### config.mk
export PLATFORM = asap7
export DESIGN_NAME = chan_merge
export DESIGN_NICKNAME = d
export VERILOG_FILES = /design/src/rtl/chan_merge_pkg.sv /design/src/rtl/sync_fifo.sv /design/src/rtl/chan_merge.sv
export SDC_FILE = /design/constraint.sdc
export NUM_CORES = 1
export LEC_CHECK = 0
export BUFFER_PORTS_ARGS = -buffer_cell BUFx2_ASAP7_75t_R
export CAP_MARGIN = 15
export CORE_MARGIN = 0.5
export CORE_UTILIZATION = 60
export CORNER = TC
export DETAILED_ROUTE_END_ITERATION = 10
export PLACE_DENSITY = 0.81
export SYNTH_ARGS = -nofsm -noshare
export SYNTH_HDL_FRONTEND = slang
export SYNTH_SLANG_ARGS = --single-unit
### constraint.sdc
# times in ps, capacitances in fF
create_clock -name clk_in -period 815 [get_ports clk_in]
set_input_delay 203.75 -clock clk_in [delete_from_list [all_inputs] [get_ports clk_in]]
set_output_delay 203.75 -clock clk_in [all_outputs]
set_load 2 [all_outputs]
### src/rtl/chan_merge_pkg.sv
// chan_merge_pkg
// Shared definitions for the chan_merge block: the channel count, the
// channel index type and the arbiter state encoding.
package chan_merge_pkg;

  localparam int NUM_CH = 4;

  typedef logic [1:0] chan_t;

  // IDLE: output register empty. HOLD: output register holds a word.
  typedef enum logic {
    IDLE = 1'b0,
    HOLD = 1'b1
  } arb_state_t;

endpackage

### src/rtl/sync_fifo.sv
// sync_fifo
// Single-clock show-ahead FIFO. rd_data always presents the oldest entry
// while the FIFO is non-empty; rd_en pops it on the next rising edge.
// A write to a full FIFO is accepted only when a pop happens on the same
// edge, so occupancy stays unchanged. FIFO_DEPTH must be a power of two
// and at least 2.
//
// Ports:
//   clk_in    rising-edge clock
//   reset_in  asynchronous active-high reset (empties the FIFO)
//   wr_en     push wr_data this edge
//   wr_data   word to push
//   rd_en     pop the head entry this edge (caller only pops when !empty)
//   rd_data   head entry
//   full      FIFO_DEPTH entries stored
//   empty     no entries stored
module sync_fifo #(
  parameter int DATA_W     = 8,
  parameter int FIFO_DEPTH = 4
) (
  input  logic              clk_in,
  input  logic              reset_in,
  input  logic              wr_en,
  input  logic [DATA_W-1:0] wr_data,
  input  logic              rd_en,
  output logic [DATA_W-1:0] rd_data,
  output logic              full,
  output logic              empty
);

  localparam int AW = $clog2(FIFO_DEPTH);

  // One extra pointer bit distinguishes full from empty when the
  // address bits coincide.
  logic [AW:0]       wr_ptr;
  logic [AW:0]       rd_ptr;
  logic [DATA_W-1:0] mem [FIFO_DEPTH];
  logic              do_wr;
  logic              do_rd;

  assign empty = (wr_ptr == rd_ptr);
  assign full  = (wr_ptr[AW] != rd_ptr[AW]) &&
                 (wr_ptr[AW-1:0] == rd_ptr[AW-1:0]);

  assign do_rd = rd_en && !empty;
  assign do_wr = wr_en && (!full || rd_en);

  assign rd_data = mem[rd_ptr[AW-1:0]];

  // NOTE: sequential state uses non-blocking assignments so every register
  // samples pre-edge values regardless of evaluation order.
  always_ff @(posedge clk_in or posedge reset_in) begin
    if (reset_in) begin
      wr_ptr <= '0;
      rd_ptr <= '0;
    end else begin
      if (do_wr) wr_ptr <= wr_ptr + 1'b1;
      if (do_rd) rd_ptr <= rd_ptr + 1'b1;
    end
  end

  // NOTE: the storage array has no reset; the pointers alone define which
  // entries are valid, so resetting them discards stored words.
  always_ff @(posedge clk_in) begin
    if (do_wr) mem[wr_ptr[AW-1:0]] <= wr_data;
  end

endmodule

### src/rtl/chan_merge.sv
// chan_merge
// Buffers four non-stallable input streams in per-channel FIFOs and merges
// them round-robin into one valid/ready stream tagged with the source
// channel. Words arriving at a full FIFO that is not popped on the same
// edge are dropped and flagged in the sticky ovf bits.
//
// Ports:
//   clk_in                    rising-edge clock
//   reset_in                  asynchronous active-high reset
//   in_0..in_3                channel data
//   in_valid_0..in_valid_3    channel word present (no upstream ready)
//   out_data / out_chan       merged word and its source channel
//   out_valid                 output register holds a word
//   out_ready                 downstream accepts the word
//   ovf                       per-channel sticky overflow flags
module chan_merge
  import chan_merge_pkg::*;
#(
  parameter int DATA_W     = 8,
  parameter int FIFO_DEPTH = 4
) (
  input  logic              clk_in,
  input  logic              reset_in,
  input  logic [DATA_W-1:0] in_0,
  input  logic [DATA_W-1:0] in_1,
  input  logic [DATA_W-1:0] in_2,
  input  logic [DATA_W-1:0] in_3,
  input  logic              in_valid_0,
  input  logic              in_valid_1,
  input  logic              in_valid_2,
  input  logic              in_valid_3,
  output logic [DATA_W-1:0] out_data,
  output logic [1:0]        out_chan,
  output logic              out_valid,
  input  logic              out_ready,
  output logic [3:0]        ovf
);

  logic [DATA_W-1:0] in_data [NUM_CH];
  logic [DATA_W-1:0] rd_data [NUM_CH];
  logic [NUM_CH-1:0] in_valid;
  logic [NUM_CH-1:0] full;
  logic [NUM_CH-1:0] empty;
  logic [NUM_CH-1:0] pop;

  arb_state_t state;
  arb_state_t state_nxt;
  chan_t      last_grant;
  chan_t      grant;
  logic       any_ready;
  logic       load;
  logic       take;

  assign in_data[0] = in_0;
  assign in_data[1] = in_1;
  assign in_data[2] = in_2;
  assign in_data[3] = in_3;
  assign in_valid   = {in_valid_3, in_valid_2, in_valid_1, in_valid_0};

  for (genvar i = 0; i < NUM_CH; i++) begin : g_fifo
    sync_fifo #(
      .DATA_W     (DATA_W),
      .FIFO_DEPTH (FIFO_DEPTH)
    ) u_fifo (
      .clk_in   (clk_in),
      .reset_in (reset_in),
      .wr_en    (in_valid[i]),
      .wr_data  (in_data[i]),
      .rd_en    (pop[i]),
      .rd_data  (rd_data[i]),
      .full     (full[i]),
      .empty    (empty[i])
    );
  end

  assign any_ready = !(&empty);
  // The output register may load when empty or when its word leaves now.
  assign load      = (state == IDLE) || out_ready;
  assign take      = load && any_ready;
  assign out_valid = (state == HOLD);

  // Round-robin search starting just after the last granted channel;
  // k = 4 wraps back to last_grant itself.
  always_comb begin
    logic found;
    chan_t idx;
    // NOTE: every always_comb output gets a default first so no path
    // leaves it unassigned and infers a latch.
    grant = last_grant;
    found = 1'b0;
    idx   = '0;
    for (int k = 1; k <= NUM_CH; k++) begin
      idx = last_grant + chan_t'(k);
      if (!found && !empty[idx]) begin
        grant = idx;
        found = 1'b1;
      end
    end
  end

  always_comb begin
    pop = '0;
    if (take) pop[grant] = 1'b1;
  end

  always_comb begin
    state_nxt = state;
    case (state)
      IDLE: if (any_ready) state_nxt = HOLD;
      HOLD: if (out_ready && !any_ready) state_nxt = IDLE;
      default: state_nxt = IDLE;
    endcase
  end

  always_ff @(posedge clk_in or posedge reset_in) begin
    if (reset_in) begin
      state      <= IDLE;
      out_data   <= '0;
      out_chan   <= '0;
      last_grant <= chan_t'(NUM_CH - 1);
      ovf        <= '0;
    end else begin
      state <= state_nxt;
      if (take) begin
        out_data   <= rd_data[grant];
        out_chan   <= grant;
        last_grant <= grant;
      end
      // A write to a full FIFO survives only if that FIFO pops this edge.
      ovf <= ovf | (in_valid & full & ~pop);
    end
  end

endmodule

==> results of run 1 <==
## state kept, by name, indices dropped and copies added, names as in the netlist
signal	count
g_fifo.u_fifo.rd_ptr	12
out_data	8
out_chan	2
ovf	4
last_grant	2
g_fifo.u_fifo.wr_ptr	12
out_valid	1
g_fifo.u_fifo.mem	128
## layout by cell type (no fill, tap or decap), types with 3 or more instances in the layout
master,count
OR4x1,18
OAI21x1,4
BUFx2,53
OA21x2,28
XOR2x2,11
INVx6,3
XNOR2x1,4
AND3x1,119
OR3x1,42
BUFx10,18
AO33x2,8
DFFHQNx1,128
XNOR2x2,20
AND2x4,3
NAND2x1,78
AO21x1,88
INVx1,165
CKINVDCx5p33,3
AO31x2,4
NOR2x1,9
DFFASRHQNx1,41
AO21x2,28
NAND2x2,3
TIEHIx1,41
AOI21x1,22
OA211x2,64
BUFx3,5
## worst max-delay path, delay by kind of cell (launching register included)
| kind | cells | cell delay [ps] |
|---|---|---|
| XOR/XNOR | 2 | 71 |
| flip-flops | 1 | 55 |
| AND/OR/NAND/NOR | 3 | 116 |
| AO/OA/AOI/OAI | 2 | 210 |
| buffers and inverters | 1 | 53 |
## cell families after synthesis
logic type             after synthesis  synth area share
AND/OR/NAND/NOR                    281            0.2045
AO/OA/AOI/OAI                      254            0.2203
buffers and inverters              228            0.1038
flip-flops                         169            0.4254
XOR/XNOR                            35           0.04564
other                                1         0.0003519
## power groups by stage
stage	clock network [mW]	registers [mW]	logic (mW)
2_1_floorplan	0	0.538	0.746
3_3_place_gp	0	0.560	0.752
3_5_place_dp	0	0.561	0.759
4_1_cts	0.223	0.553	0.764
5_1_grt	0.230	0.560	0.800
6_report	0.222	0.552	0.767
## through the flow
step,power [mW],area [um^2]
3_3_place_gp,1.311,127.8
4_1_cts,1.540,134.1
2_1_floorplan,1.285,126.0
6_report,1.541,134.1
3_5_place_dp,1.320,127.8
5_1_grt,1.590,134.1
## worst paths after layout
| kind | start | to | depth (start not counted) |
|---|---|---|---|
| hold / removal | ovf[3]$_DFF_PP0_ | ovf[3]$_DFF_PP0_ | 1 |
| min in group asynchronous | reset_in | ovf[2]$_DFF_PP0_ | 2 |
| max in group asynchronous | reset_in | last_grant[0]$_DFFE_PP1P_ | 2 |
| setup reg to reg | g_fifo[0].u_fifo.rd_ptr[1]$_DFFE_PP0P_ | g_fifo[3].u_fifo.wr_ptr[1]$_DFFE_PP0P_ | 8 |
| hold reg to reg | ovf[3]$_DFF_PP0_ | ovf[3]$_DFF_PP0_ | 1 |
| setup / recovery | g_fifo[0].u_fifo.rd_ptr[1]$_DFFE_PP0P_ | g_fifo[3].u_fifo.wr_ptr[1]$_DFFE_PP0P_ | 8 |
## metal layers
metal / vias to the layer above / GRT usage
M7: - / 0
M4: 65 / 0.02481
M6: 0 / 0
M5: 0 / 0.03115
M2: 4600 / 0.2794
M1: 3312 / -
M3: 535 / 0.2319
## area by class of cell
class / instances / area (um^2)
fillers: 1064 / 70.64
multi-input cells: 570 / 58.47
flip-flops and latches: 169 / 52.87
inverters: 166 / 7.275
clock buffers: 21 / 4.330
repair buffers: 58 / 4.301
well taps: 106 / 3.091
clock inverters: 11 / 2.012
tie cells: 41 / 1.793
==> summary.md, run 1 <==
| Metric | Value |
|---|---|
| Status | `finished, final reports clean` |
| Root Driver | `BUFx4` |
| Worst-path cell chain | `BUFx3 > XNOR2x1 > AND3x1 > AND2x4 > AO221x1 > AO31x2 > AND3x1 > XNOR2x1` |
| DP HPWL | `1.599 mm` |
| First-pass GRT wire length | `3.617 mm` |
| FF-to-FF setup slack | `256 ps` |
| DRT iter0 DRCs | `242` |
| GRT overflow | `0` |
| VDD IR-drop max | `0.003343 V` |
| RSZ-0062 raised after global routing | `no` |
| DR top layer | `M5` |
| Max Slew Vio Count | `0` |
| Post-Syn Area | `124.3 um^2` |
| Cts bufs inserted | `17` |
| Full die area | `236.9 um^2` |
| Worst Tran Pin Value | `193.9 ps` |
| Routed Antenna Nets | `0` |
| Post-Syn Instances | `968` |
| Vias | `8512` |
| Tot GR Track Use | `0.1158` |
| Share of flip-flops with an asynchronous set or reset | `0.2426` |
| WP data required | `878 ps` |
| Sink Count | `169` |
| Area grow syn2layout | `7.930%` |
| Crit path kind | `reg2reg` |
| Die H | `15.39 um` |
| Final Skew | `6.136 ps` |
| Top-count cell post-synth | `INVx1` |
| Post-synth top area cell | `DFFHQNx1` |
| M4 WL post-DR | `238 um` |
| DR WL M3 | `1.138 mm` |
| Slowest CP cell | `AO31x2` |
| Leak | `102.7 nW` |
| F_max | `1.790 GHz` |
| Hold-fix buffers, CTS | `0` |
| Diode count | `0` |
| Finish-stage setup viols | `0` |
| Boundary Pins | `54` |
| M2 WL | `842 um` |
| Syn. warnings | `1` |
| Commonest cells in the netlist | `INVx1, DFFHQNx1, AND3x1, AO21x1, NAND2x1` |
| Clock tree buffer depth | `2` |
| Share of cells above drive strength 1 | `0.2568` |
| Critical path launch point type | `flip-flop` |
| Fin crit period | `558.7 ps` |
| Vias per cell | `7.454` |
| Core box area | `204.8 um^2` |
| Initial core utilization | `0.6069` |
| PortBufs | `53` |
| Vias in the first global route | `7534` |
| Final Core Density | `0.6550` |
| Clock Latency Late Sink | `85 ps` |
| Sw frac | `0.3785` |
| Setup TNS Final | `0 ps` |
| Final #Nets | `1062` |
| Post-CTS setup buffer count | `0` |
| Power Density | `11490 nW/um^2` |
| Flops & latches, synth | `169` |
| Post-synth top area share | `0.3003` |
| Fraction of power consumed by the clock network | `0.144` |
| 1st-pass router iterations | `6` |
| Sw Pwr | `0.5834 mW` |
| Top post-synthesis cells by area | `DFFHQNx1, DFFASRHQNx1, AND3x1` |
| Max incr delay on CP | `108 ps` |
| Seq pwr share | `0.358` |
| Routability congestion estimate | `0.5550` |
| Worst Setup End Kind | `flip-flop` |
| Hold Slack | `55.63 ps` |
| Hold Crit Class | `reg2reg` |
| Post-Layout Cell Count | `1142` |
| Overall routed net length | `2.277 mm` |
| Avg Inst Size Synth | `0.1284 um^2` |
| Cts repair resizes | `0` |
| Crit path DAT | `621 ps` |
| CTS H-tree lvls | `4` |
| Pin count of the biggest net entering global routing | `42` |
| CP Max Fanout | `39` |
| Endpoints failing hold | `0` |
| Count of different cell masters after synthesis | `38` |
| Sequential area share after synthesis | `0.4254` |
| Max Cap Viol | `0` |
| Comb pwr share | `0.498` |
| CTS tree | `built` |
| Tcrit/Tclk final | `0.6856` |
| Placed cells | `1110` |
| Ys flop type | `DFFHQNx1` |
| Clock transition at path regs | `18 ps` |
| Die Wd | `15.39 um` |
| DRC Markers | `0` |
| Setup Slack @ Placement | `273.6 ps` |
| Slew headroom | `0.3939` |
| Row count | `53` |
| Drt wl/cell | `1.994 um` |
| P_int | `0.9579 mW` |
| Setup ws final | `256.3 ps` |
Power figures use the tool's default switching activity.
==> run 2, diff against run 1 <==
--- a/config.mk
+++ b/config.mk
@@ -8,10 +8,10 @@
 export BUFFER_PORTS_ARGS = -buffer_cell BUFx2_ASAP7_75t_R
 export CAP_MARGIN = 15
 export CORE_MARGIN = 0.5
-export CORE_UTILIZATION = 60
+export CORE_UTILIZATION = 55
 export CORNER = TC
 export DETAILED_ROUTE_END_ITERATION = 10
-export PLACE_DENSITY = 0.81
+export PLACE_DENSITY = 0.78
 export SYNTH_ARGS = -nofsm -noshare
 export SYNTH_HDL_FRONTEND = slang
 export SYNTH_SLANG_ARGS = --single-unit
==> constraint.sdc (replaced) <==
# times in ps, capacitances in fF
create_clock -name clk_in -period 470 [get_ports clk_in]
set_input_delay 117.5 -clock clk_in [delete_from_list [all_inputs] [get_ports clk_in]]
set_output_delay 117.5 -clock clk_in [all_outputs]
set_load 2 [all_outputs]
==> summary.md, run 2 (synthesis results as in run 1) <==
| Metric | Value |
|---|---|
| Core box area | `222.1 um^2 (was 204.8 um^2)` |
| Post-Place Cell Area | `129.3 um^2 (was 127.8 um^2)` |
| Leak | `103.9 nW (was 102.7 nW)` |
| DRT iter0 DRCs | `189 (was 242)` |
| Vias in the first global route | `7699 (was 7534)` |
| Diode count | `0 (unchanged)` |
| Tot GR Track Use | `0.1135 (was 0.1158)` |
| Max reg flops | `128 (unchanged)` |
| Die H | `16.03 um (was 15.39 um)` |
| Worst Tran Pin Value | `114.0 ps (was 193.9 ps)` |
| Share of cells above drive strength 1 | `0.2667 (was 0.2568)` |
| DP HPWL | `1.722 mm (was 1.599 mm)` |
| Comb pwr share | `0.514 (was 0.498)` |
| Final #Nets | `1076 (was 1062)` |
| P_int | `1.669 mW (was 0.9579 mW)` |
| Sw frac | `0.3785 (about the same)` |
| Seq pwr share | `0.351 (was 0.358)` |
| Area grow syn2layout | `8.294% (was 7.930%)` |
| CTS tree | `built (unchanged)` |
| Hold Crit Class | `in2async (was reg2reg)` |
| Power Total | `2.686 mW (was 1.541 mW)` |
| Hold Slack | `40.23 ps (was 55.63 ps)` |
| Critical path launch point type | `flip-flop (unchanged)` |
| Fin crit period | `435.6 ps (was 558.7 ps)` |
| Commonest non-fill, non-tap cell in the layout | `INVx1 (unchanged)` |
| Status | `finished, final reports clean (unchanged)` |
| CP Max Fanout | `28 (was 39)` |
| GRT overflow | `0 (unchanged)` |
| Most frequent cells in the layout | `INVx1, DFFHQNx1, AND3x1 (unchanged)` |
| Vias per cell | `7.377 (was 7.454)` |
| Hold-fix buffers, CTS | `0 (unchanged)` |
| Drt wl/cell | `2.033 um (was 1.994 um)` |
| Endpoints failing hold | `0 (unchanged)` |
| Post-route cell area | `134.6 um^2 (was 134.1 um^2)` |
| Finish-stage setup viols | `0 (unchanged)` |
| Slew headroom | `0.6436 (was 0.3939)` |
| Max Cap Viol | `0 (unchanged)` |
| F_max | `2.296 GHz (was 1.790 GHz)` |
| Worst Setup End Kind | `flip-flop (unchanged)` |
| Vias | `8557 (was 8512)` |
| First-pass GRT wire length | `3.803 mm (was 3.617 mm)` |
| Clock Latency Late Sink | `86 ps (was 85 ps)` |
| Sw Pwr | `1.017 mW (was 0.5834 mW)` |
| Clock transition at path regs | `19 ps (was 18 ps)` |
| Full die area | `257.0 um^2 (was 236.9 um^2)` |
| RSZ-0062 raised after global routing | `no (unchanged)` |
| Post-CTS setup buffer count | `0 (unchanged)` |
| 1st-pass router iterations | `3 (was 6)` |
| Cts repair resizes | `0 (unchanged)` |
| Row count | `55 (was 53)` |
| Die Wd | `16.03 um (was 15.39 um)` |
| Boundary Pins | `54 (unchanged)` |
| VDD IR-drop max | `0.006322 V (was 0.003343 V)` |
| Overall routed net length | `2.358 mm (was 2.277 mm)` |
| Tcrit/Tclk final | `0.9269 (was 0.6856)` |
| Fillcell total | `1180 (was 1064)` |
| Worst-path cell chain | `XOR2x2 > OR3x1 > AO32x1 > AO221x1 > BUFx3 > AO31x2 > NAND2x1 > AO21x1 (was BUFx3 > XNOR2x1 > AND3x1 > AND2x4 > AO221x1 > AO31x2 > AND3x1 > XNOR2x1)` |
| WP data required | `540 ps (was 878 ps)` |
| Crit path DAT | `506 ps (was 621 ps)` |
| Pin count of the biggest net entering global routing | `35 (was 42)` |
| Fraction of power consumed by the clock network | `0.135 (was 0.144)` |
| PortBufs | `53 (unchanged)` |
| Setup TNS Final | `0 ps (unchanged)` |
| Routability congestion estimate | `0.5638 (was 0.5550)` |
| Cts bufs inserted | `17 (unchanged)` |
| Max Slew Vio Count | `0 (unchanged)` |
| CTS H-tree lvls | `4 (unchanged)` |
| Routed Antenna Nets | `0 (unchanged)` |
| DRC Markers | `0 (unchanged)` |
| Initial core utilization | `0.5595 (was 0.6069)` |
| Clock tree buffer depth | `2 (unchanged)` |
| Root Driver | `BUFx4 (unchanged)` |
| Crit path kind | `reg2reg (unchanged)` |
| Final Skew | `5.896 ps (was 6.136 ps)` |
| Power Density | `19960 nW/um^2 (was 11490 nW/um^2)` |
| Max incr delay on CP | `77 ps (was 108 ps)` |
| Slowest CP cell | `DFFASRHQNx1 (was AO31x2)` |
| Sink Count | `169 (unchanged)` |
[run 2: worst paths after layout]
| check | cells past startpoint | slack [ps] | startpoint | end |
|---|---|---|---|---|
| setup / recovery | 8 | 34 | g_fifo[3].u_fifo.wr_ptr[0]$_DFFE_PP0P_ | g_fifo[1].u_fifo.mem[1][6]$_DFFE_PP_ |
| hold / removal | 2 | 40 | reset_in | ovf[2]$_DFF_PP0_ |
| setup reg to reg | 8 | 34 | g_fifo[3].u_fifo.wr_ptr[0]$_DFFE_PP0P_ | g_fifo[1].u_fifo.mem[1][6]$_DFFE_PP_ |
| hold reg to reg | 1 | 56 | ovf[3]$_DFF_PP0_ | ovf[3]$_DFF_PP0_ |
| max in group asynchronous | 3 | 334 | reset_in | g_fifo[0].u_fifo.rd_ptr[0]$_DFFE_PP0P_ |
| min in group clk_in | 1 | 56 | ovf[3]$_DFF_PP0_ | ovf[3]$_DFF_PP0_ |
[run 2: metrics by stage]
step / instances / setup WS (ps) / utilization
4_1_cts: 1160 / 45.25 / 0.6059
6_report: 1160 / 34.38 / 0.6059
3_5_place_dp: 1128 / 45.42 / 0.5819
5_1_grt: 1160 / 25.80 / 0.6059
3_3_place_gp: 1128 / 51.58 / 0.5819
2_1_floorplan: 1008 / 98.72 / -
[run 2: worst max-delay path: cells and delay by family, from the launching register on]
kind                      cells  cell delay (ps)
buffers and inverters         1               34
AOI/OAI and AO/OA             4              161
DFF                           1               77
and+or+nand+nor               2               97
xor gates and xnor gates      1               40
[run 2: power groups by stage]
stage	Combinational (mW)	Clock (mW)	Sequential, mW
after detailed placement	1.37	0	0.957
after floorplan	1.29	0	0.934
after CTS	1.37	0.363	0.943
after global routing	1.44	0.376	0.955
after global placement	1.36	0	0.954
final	1.38	0.362	0.942
[run 2: final cells by class]
cell class	instances	area (um^2)	share of cell area
sequential	169	52.87	0.3928
inverter	166	7.275	0.05406
clock buffer	23	4.155	0.03087
timing repair buffer	72	5.642	0.04192
multi-input combinational	570	58.47	0.4344
tie	41	1.793	0.01332
tap	110	3.208	0.02383
clock inverter	9	1.181	0.008775
[run 2: metal layers]
layer	GRT usage	routed length, um	vias to the layer above
M7	0	0	-
M6	0	0	0
M5	0.02494	45	0
M4	0.02498	256	53
M3	0.2263	1161	548
M2	0.2796	895	4614
M1	-	-	3342
==> run 3, diff against run 2 <==
--- a/config.mk
+++ b/config.mk
@@ -11,7 +11,7 @@
 export CORE_UTILIZATION = 55
 export CORNER = TC
 export DETAILED_ROUTE_END_ITERATION = 10
-export PLACE_DENSITY = 0.78
+export PLACE_DENSITY_LB_ADDON = 0.25
 export SYNTH_ARGS = -nofsm -noshare
 export SYNTH_HDL_FRONTEND = slang
 export SYNTH_SLANG_ARGS = --single-unit
==> summary.md, run 3 (synthesis results as in run 1) <==
| Metric | Value |
|---|---|
| Final Skew | `6.766 ps (was 5.896 ps)` |
| DRT iter0 DRCs | `278 (was 189)` |
| Die Wd | `16.03 um (unchanged)` |
| Vias per cell | `7.296 (was 7.377)` |
| Boundary Pins | `54 (unchanged)` |
| Fin crit period | `428.2 ps (was 435.6 ps)` |
| CP top delay family | `compound AO/OA/AOI/OAI gates (unchanged)` |
| Post-CTS setup buffer count | `0 (unchanged)` |
| Max Cap Viol | `0 (unchanged)` |
| Routability congestion estimate | `0.5814 (was 0.5638)` |
| Worst-path cell chain | `XOR2x2 > OR3x1 > AO32x1 > AO221x1 > BUFx3 > OA31x2 > NOR2x1 > XNOR2x2 (was XOR2x2 > OR3x1 > AO32x1 > AO221x1 > BUFx3 > AO31x2 > NAND2x1 > AO21x1)` |
| VDD IR-drop max | `0.005837 V (was 0.006322 V)` |
| Diode count | `0 (unchanged)` |
| Power Density | `20090 nW/um^2 (was 19960 nW/um^2)` |
| F_max | `2.335 GHz (was 2.296 GHz)` |
| Endpoints failing hold | `0 (unchanged)` |
| Leak | `104.6 nW (was 103.9 nW)` |
| Reg2reg start | `g_fifo[3].u_fifo.wr_ptr[1]$_DFFE_PP0P_ (was g_fifo[3].u_fifo.wr_ptr[0]$_DFFE_PP0P_)` |
| Core box area | `222.1 um^2 (unchanged)` |
| Crit path DAT | `493 ps (was 506 ps)` |
| Slew headroom | `0.6429 (was 0.6436)` |
| Setup TNS Final | `0 ps (unchanged)` |
| Hold Slack | `51.54 ps (was 40.23 ps)` |
| Buf/Inv on CP | `1 (unchanged)` |
| FF-to-FF setup slack | `42 ps (was 34 ps)` |
| Cts bufs inserted | `17 (unchanged)` |
| Root Driver | `BUFx4 (unchanged)` |
| Worst Setup End Kind | `flip-flop (unchanged)` |
| Register Area | `52.87 um^2 (unchanged)` |
| Most frequent cells in the layout | `INVx1, DFFHQNx1, AND3x1 (unchanged)` |
| Routed Antenna Nets | `0 (unchanged)` |
| Pin count of the biggest net entering global routing | `36 (was 35)` |
| CTS tree | `built (unchanged)` |
| Hold Crit Class | `in2async (unchanged)` |
| CP Max Fanout | `11 (was 28)` |
| Critical path launch point type | `flip-flop (unchanged)` |
| Sink Count | `169 (unchanged)` |
| Clock transition at path regs | `17 ps (was 19 ps)` |
| WP data required | `535 ps (was 540 ps)` |
| Max incr delay on CP | `83 ps (was 77 ps)` |
| Vias | `8471 (was 8557)` |
| Slowest CP cell | `DFFASRHQNx1 (unchanged)` |
| Clock tree buffer depth | `2 (unchanged)` |
| Hold-fix buffers, CTS | `0 (unchanged)` |
| Area grow syn2layout | `8.576% (was 8.294%)` |
| CTS H-tree lvls | `4 (unchanged)` |
| DP HPWL | `1.695 mm (was 1.722 mm)` |
| Clock Latency Late Sink | `86 ps (about the same)` |
| End of the critical path | `g_fifo[0].u_fifo.wr_ptr[2]$_DFFE_PP0P_ (was g_fifo[1].u_fifo.mem[1][6]$_DFFE_PP_)` |
| Crit path kind | `reg2reg (unchanged)` |
| Status | `finished, final reports clean (unchanged)` |
| Worst r2r path cells | `8 (unchanged)` |
| Row count | `55 (unchanged)` |
| Drt wl/cell | `2.058 um (was 2.033 um)` |
| Overall routed net length | `2.389 mm (was 2.358 mm)` |
| Share of cells above drive strength 1 | `0.2674 (was 0.2667)` |
| Vias in the first global route | `7587 (was 7699)` |
| DRC Markers | `0 (unchanged)` |
| Finish-stage setup viols | `0 (unchanged)` |
| Initial core utilization | `0.5595 (unchanged)` |
| Instance count on the critical path | `8 (unchanged)` |
| Critical R2R Capture | `g_fifo[0].u_fifo.wr_ptr[2]$_DFFE_PP0P_ (was g_fifo[1].u_fifo.mem[1][6]$_DFFE_PP_)` |
| Commonest non-fill, non-tap cell in the layout | `INVx1 (unchanged)` |
| Final #Nets | `1077 (was 1076)` |
| RSZ-0062 raised after global routing | `no (unchanged)` |
| Full die area | `257.0 um^2 (unchanged)` |
| Fillcell total | `1203 (was 1180)` |
| PortBufs | `53 (unchanged)` |
| Area occupied by multi-input gates | `58.47 um^2 (unchanged)` |
| 1st-pass router iterations | `4 (was 3)` |
| First-pass GRT wire length | `3.791 mm (was 3.803 mm)` |
| Max Slew Vio Count | `0 (unchanged)` |
| Worst Setup SP | `g_fifo[3].u_fifo.wr_ptr[1]$_DFFE_PP0P_ (was g_fifo[3].u_fifo.wr_ptr[0]$_DFFE_PP0P_)` |
| Worst Tran Pin Value | `114.3 ps (was 114.0 ps)` |
| Tcrit/Tclk final | `0.9112 (was 0.9269)` |
| Max reg flops | `128 (unchanged)` |
| GRT overflow | `0 (unchanged)` |
| Cts repair resizes | `0 (unchanged)` |
| Tot GR Track Use | `0.1141 (was 0.1135)` |
| Die H | `16.03 um (unchanged)` |
run 3: changes by cell type in the layout (fill, tap and decap cells not counted):
cell    change
BUFx3       +1
INVx3       -1
BUFx4f      -3
BUFx10      +3
BUFx2       +1
run 3: routing by layer:
metal | global-route usage | wire length (um)
M3 | 0.2237 | 1167
M6 | 0 | 0
M7 | 0 | 0
M2 | 0.2890 | 950
M4 | 0.02316 | 232
M5 | 0.02353 | 39
run 3: final cells by class:
type	count	area share
multi-input combinational	570	0.4333
tie	41	0.01329
tap	110	0.02377
clock inverter	8	0.008212
timing repair buffer	73	0.04246
inverter	166	0.05392
clock buffer	24	0.03328
sequential	169	0.3918
run 3: worst min path at each step:
stage	start	end	slack [ps]	cells past startpoint
after floorplan	ovf[2]$_DFF_PP0_	ovf[2]$_DFF_PP0_	54	1
after global placement	ovf[2]$_DFF_PP0_	ovf[2]$_DFF_PP0_	56	1
after detailed placement	ovf[2]$_DFF_PP0_	ovf[2]$_DFF_PP0_	56	1
after CTS	reset_in	out_data[7]$_DFFE_PP0P_	49	2
after global routing	reset_in	out_data[7]$_DFFE_PP0P_	47	2
final	reset_in	out_data[7]$_DFFE_PP0P_	52	2
run 3: per-stage QoR:
stage / instance area, um^2 / power (mW) / setup WS [ps] / utilization / instances
CTS: 134.9 / 2.710 / 45.46 / 0.6075 / 1161
finish: 134.9 / 2.711 / 41.75 / 0.6075 / 1161
global placement: 129.3 / 2.329 / 56.64 / 0.5823 / 1129
floorplan: 126.0 / 2.228 / 98.72 / - / 1008
global route: 134.9 / 2.801 / 30.46 / 0.6075 / 1161
detailed placement: 129.3 / 2.338 / 50.68 / 0.5823 / 1129
run 3: power by group:
| part | leakage (nW) | switching, mW | total [mW] | internal, mW |
|---|---|---|---|---|
| sequential | 36.9 | 0.140 | 0.943 | 0.804 |
| clock | 7.75 | 0.174 | 0.380 | 0.206 |
| combinational | 60.0 | 0.705 | 1.39 | 0.682 |
| total | 105 | 1.02 | 2.71 | 1.69 |
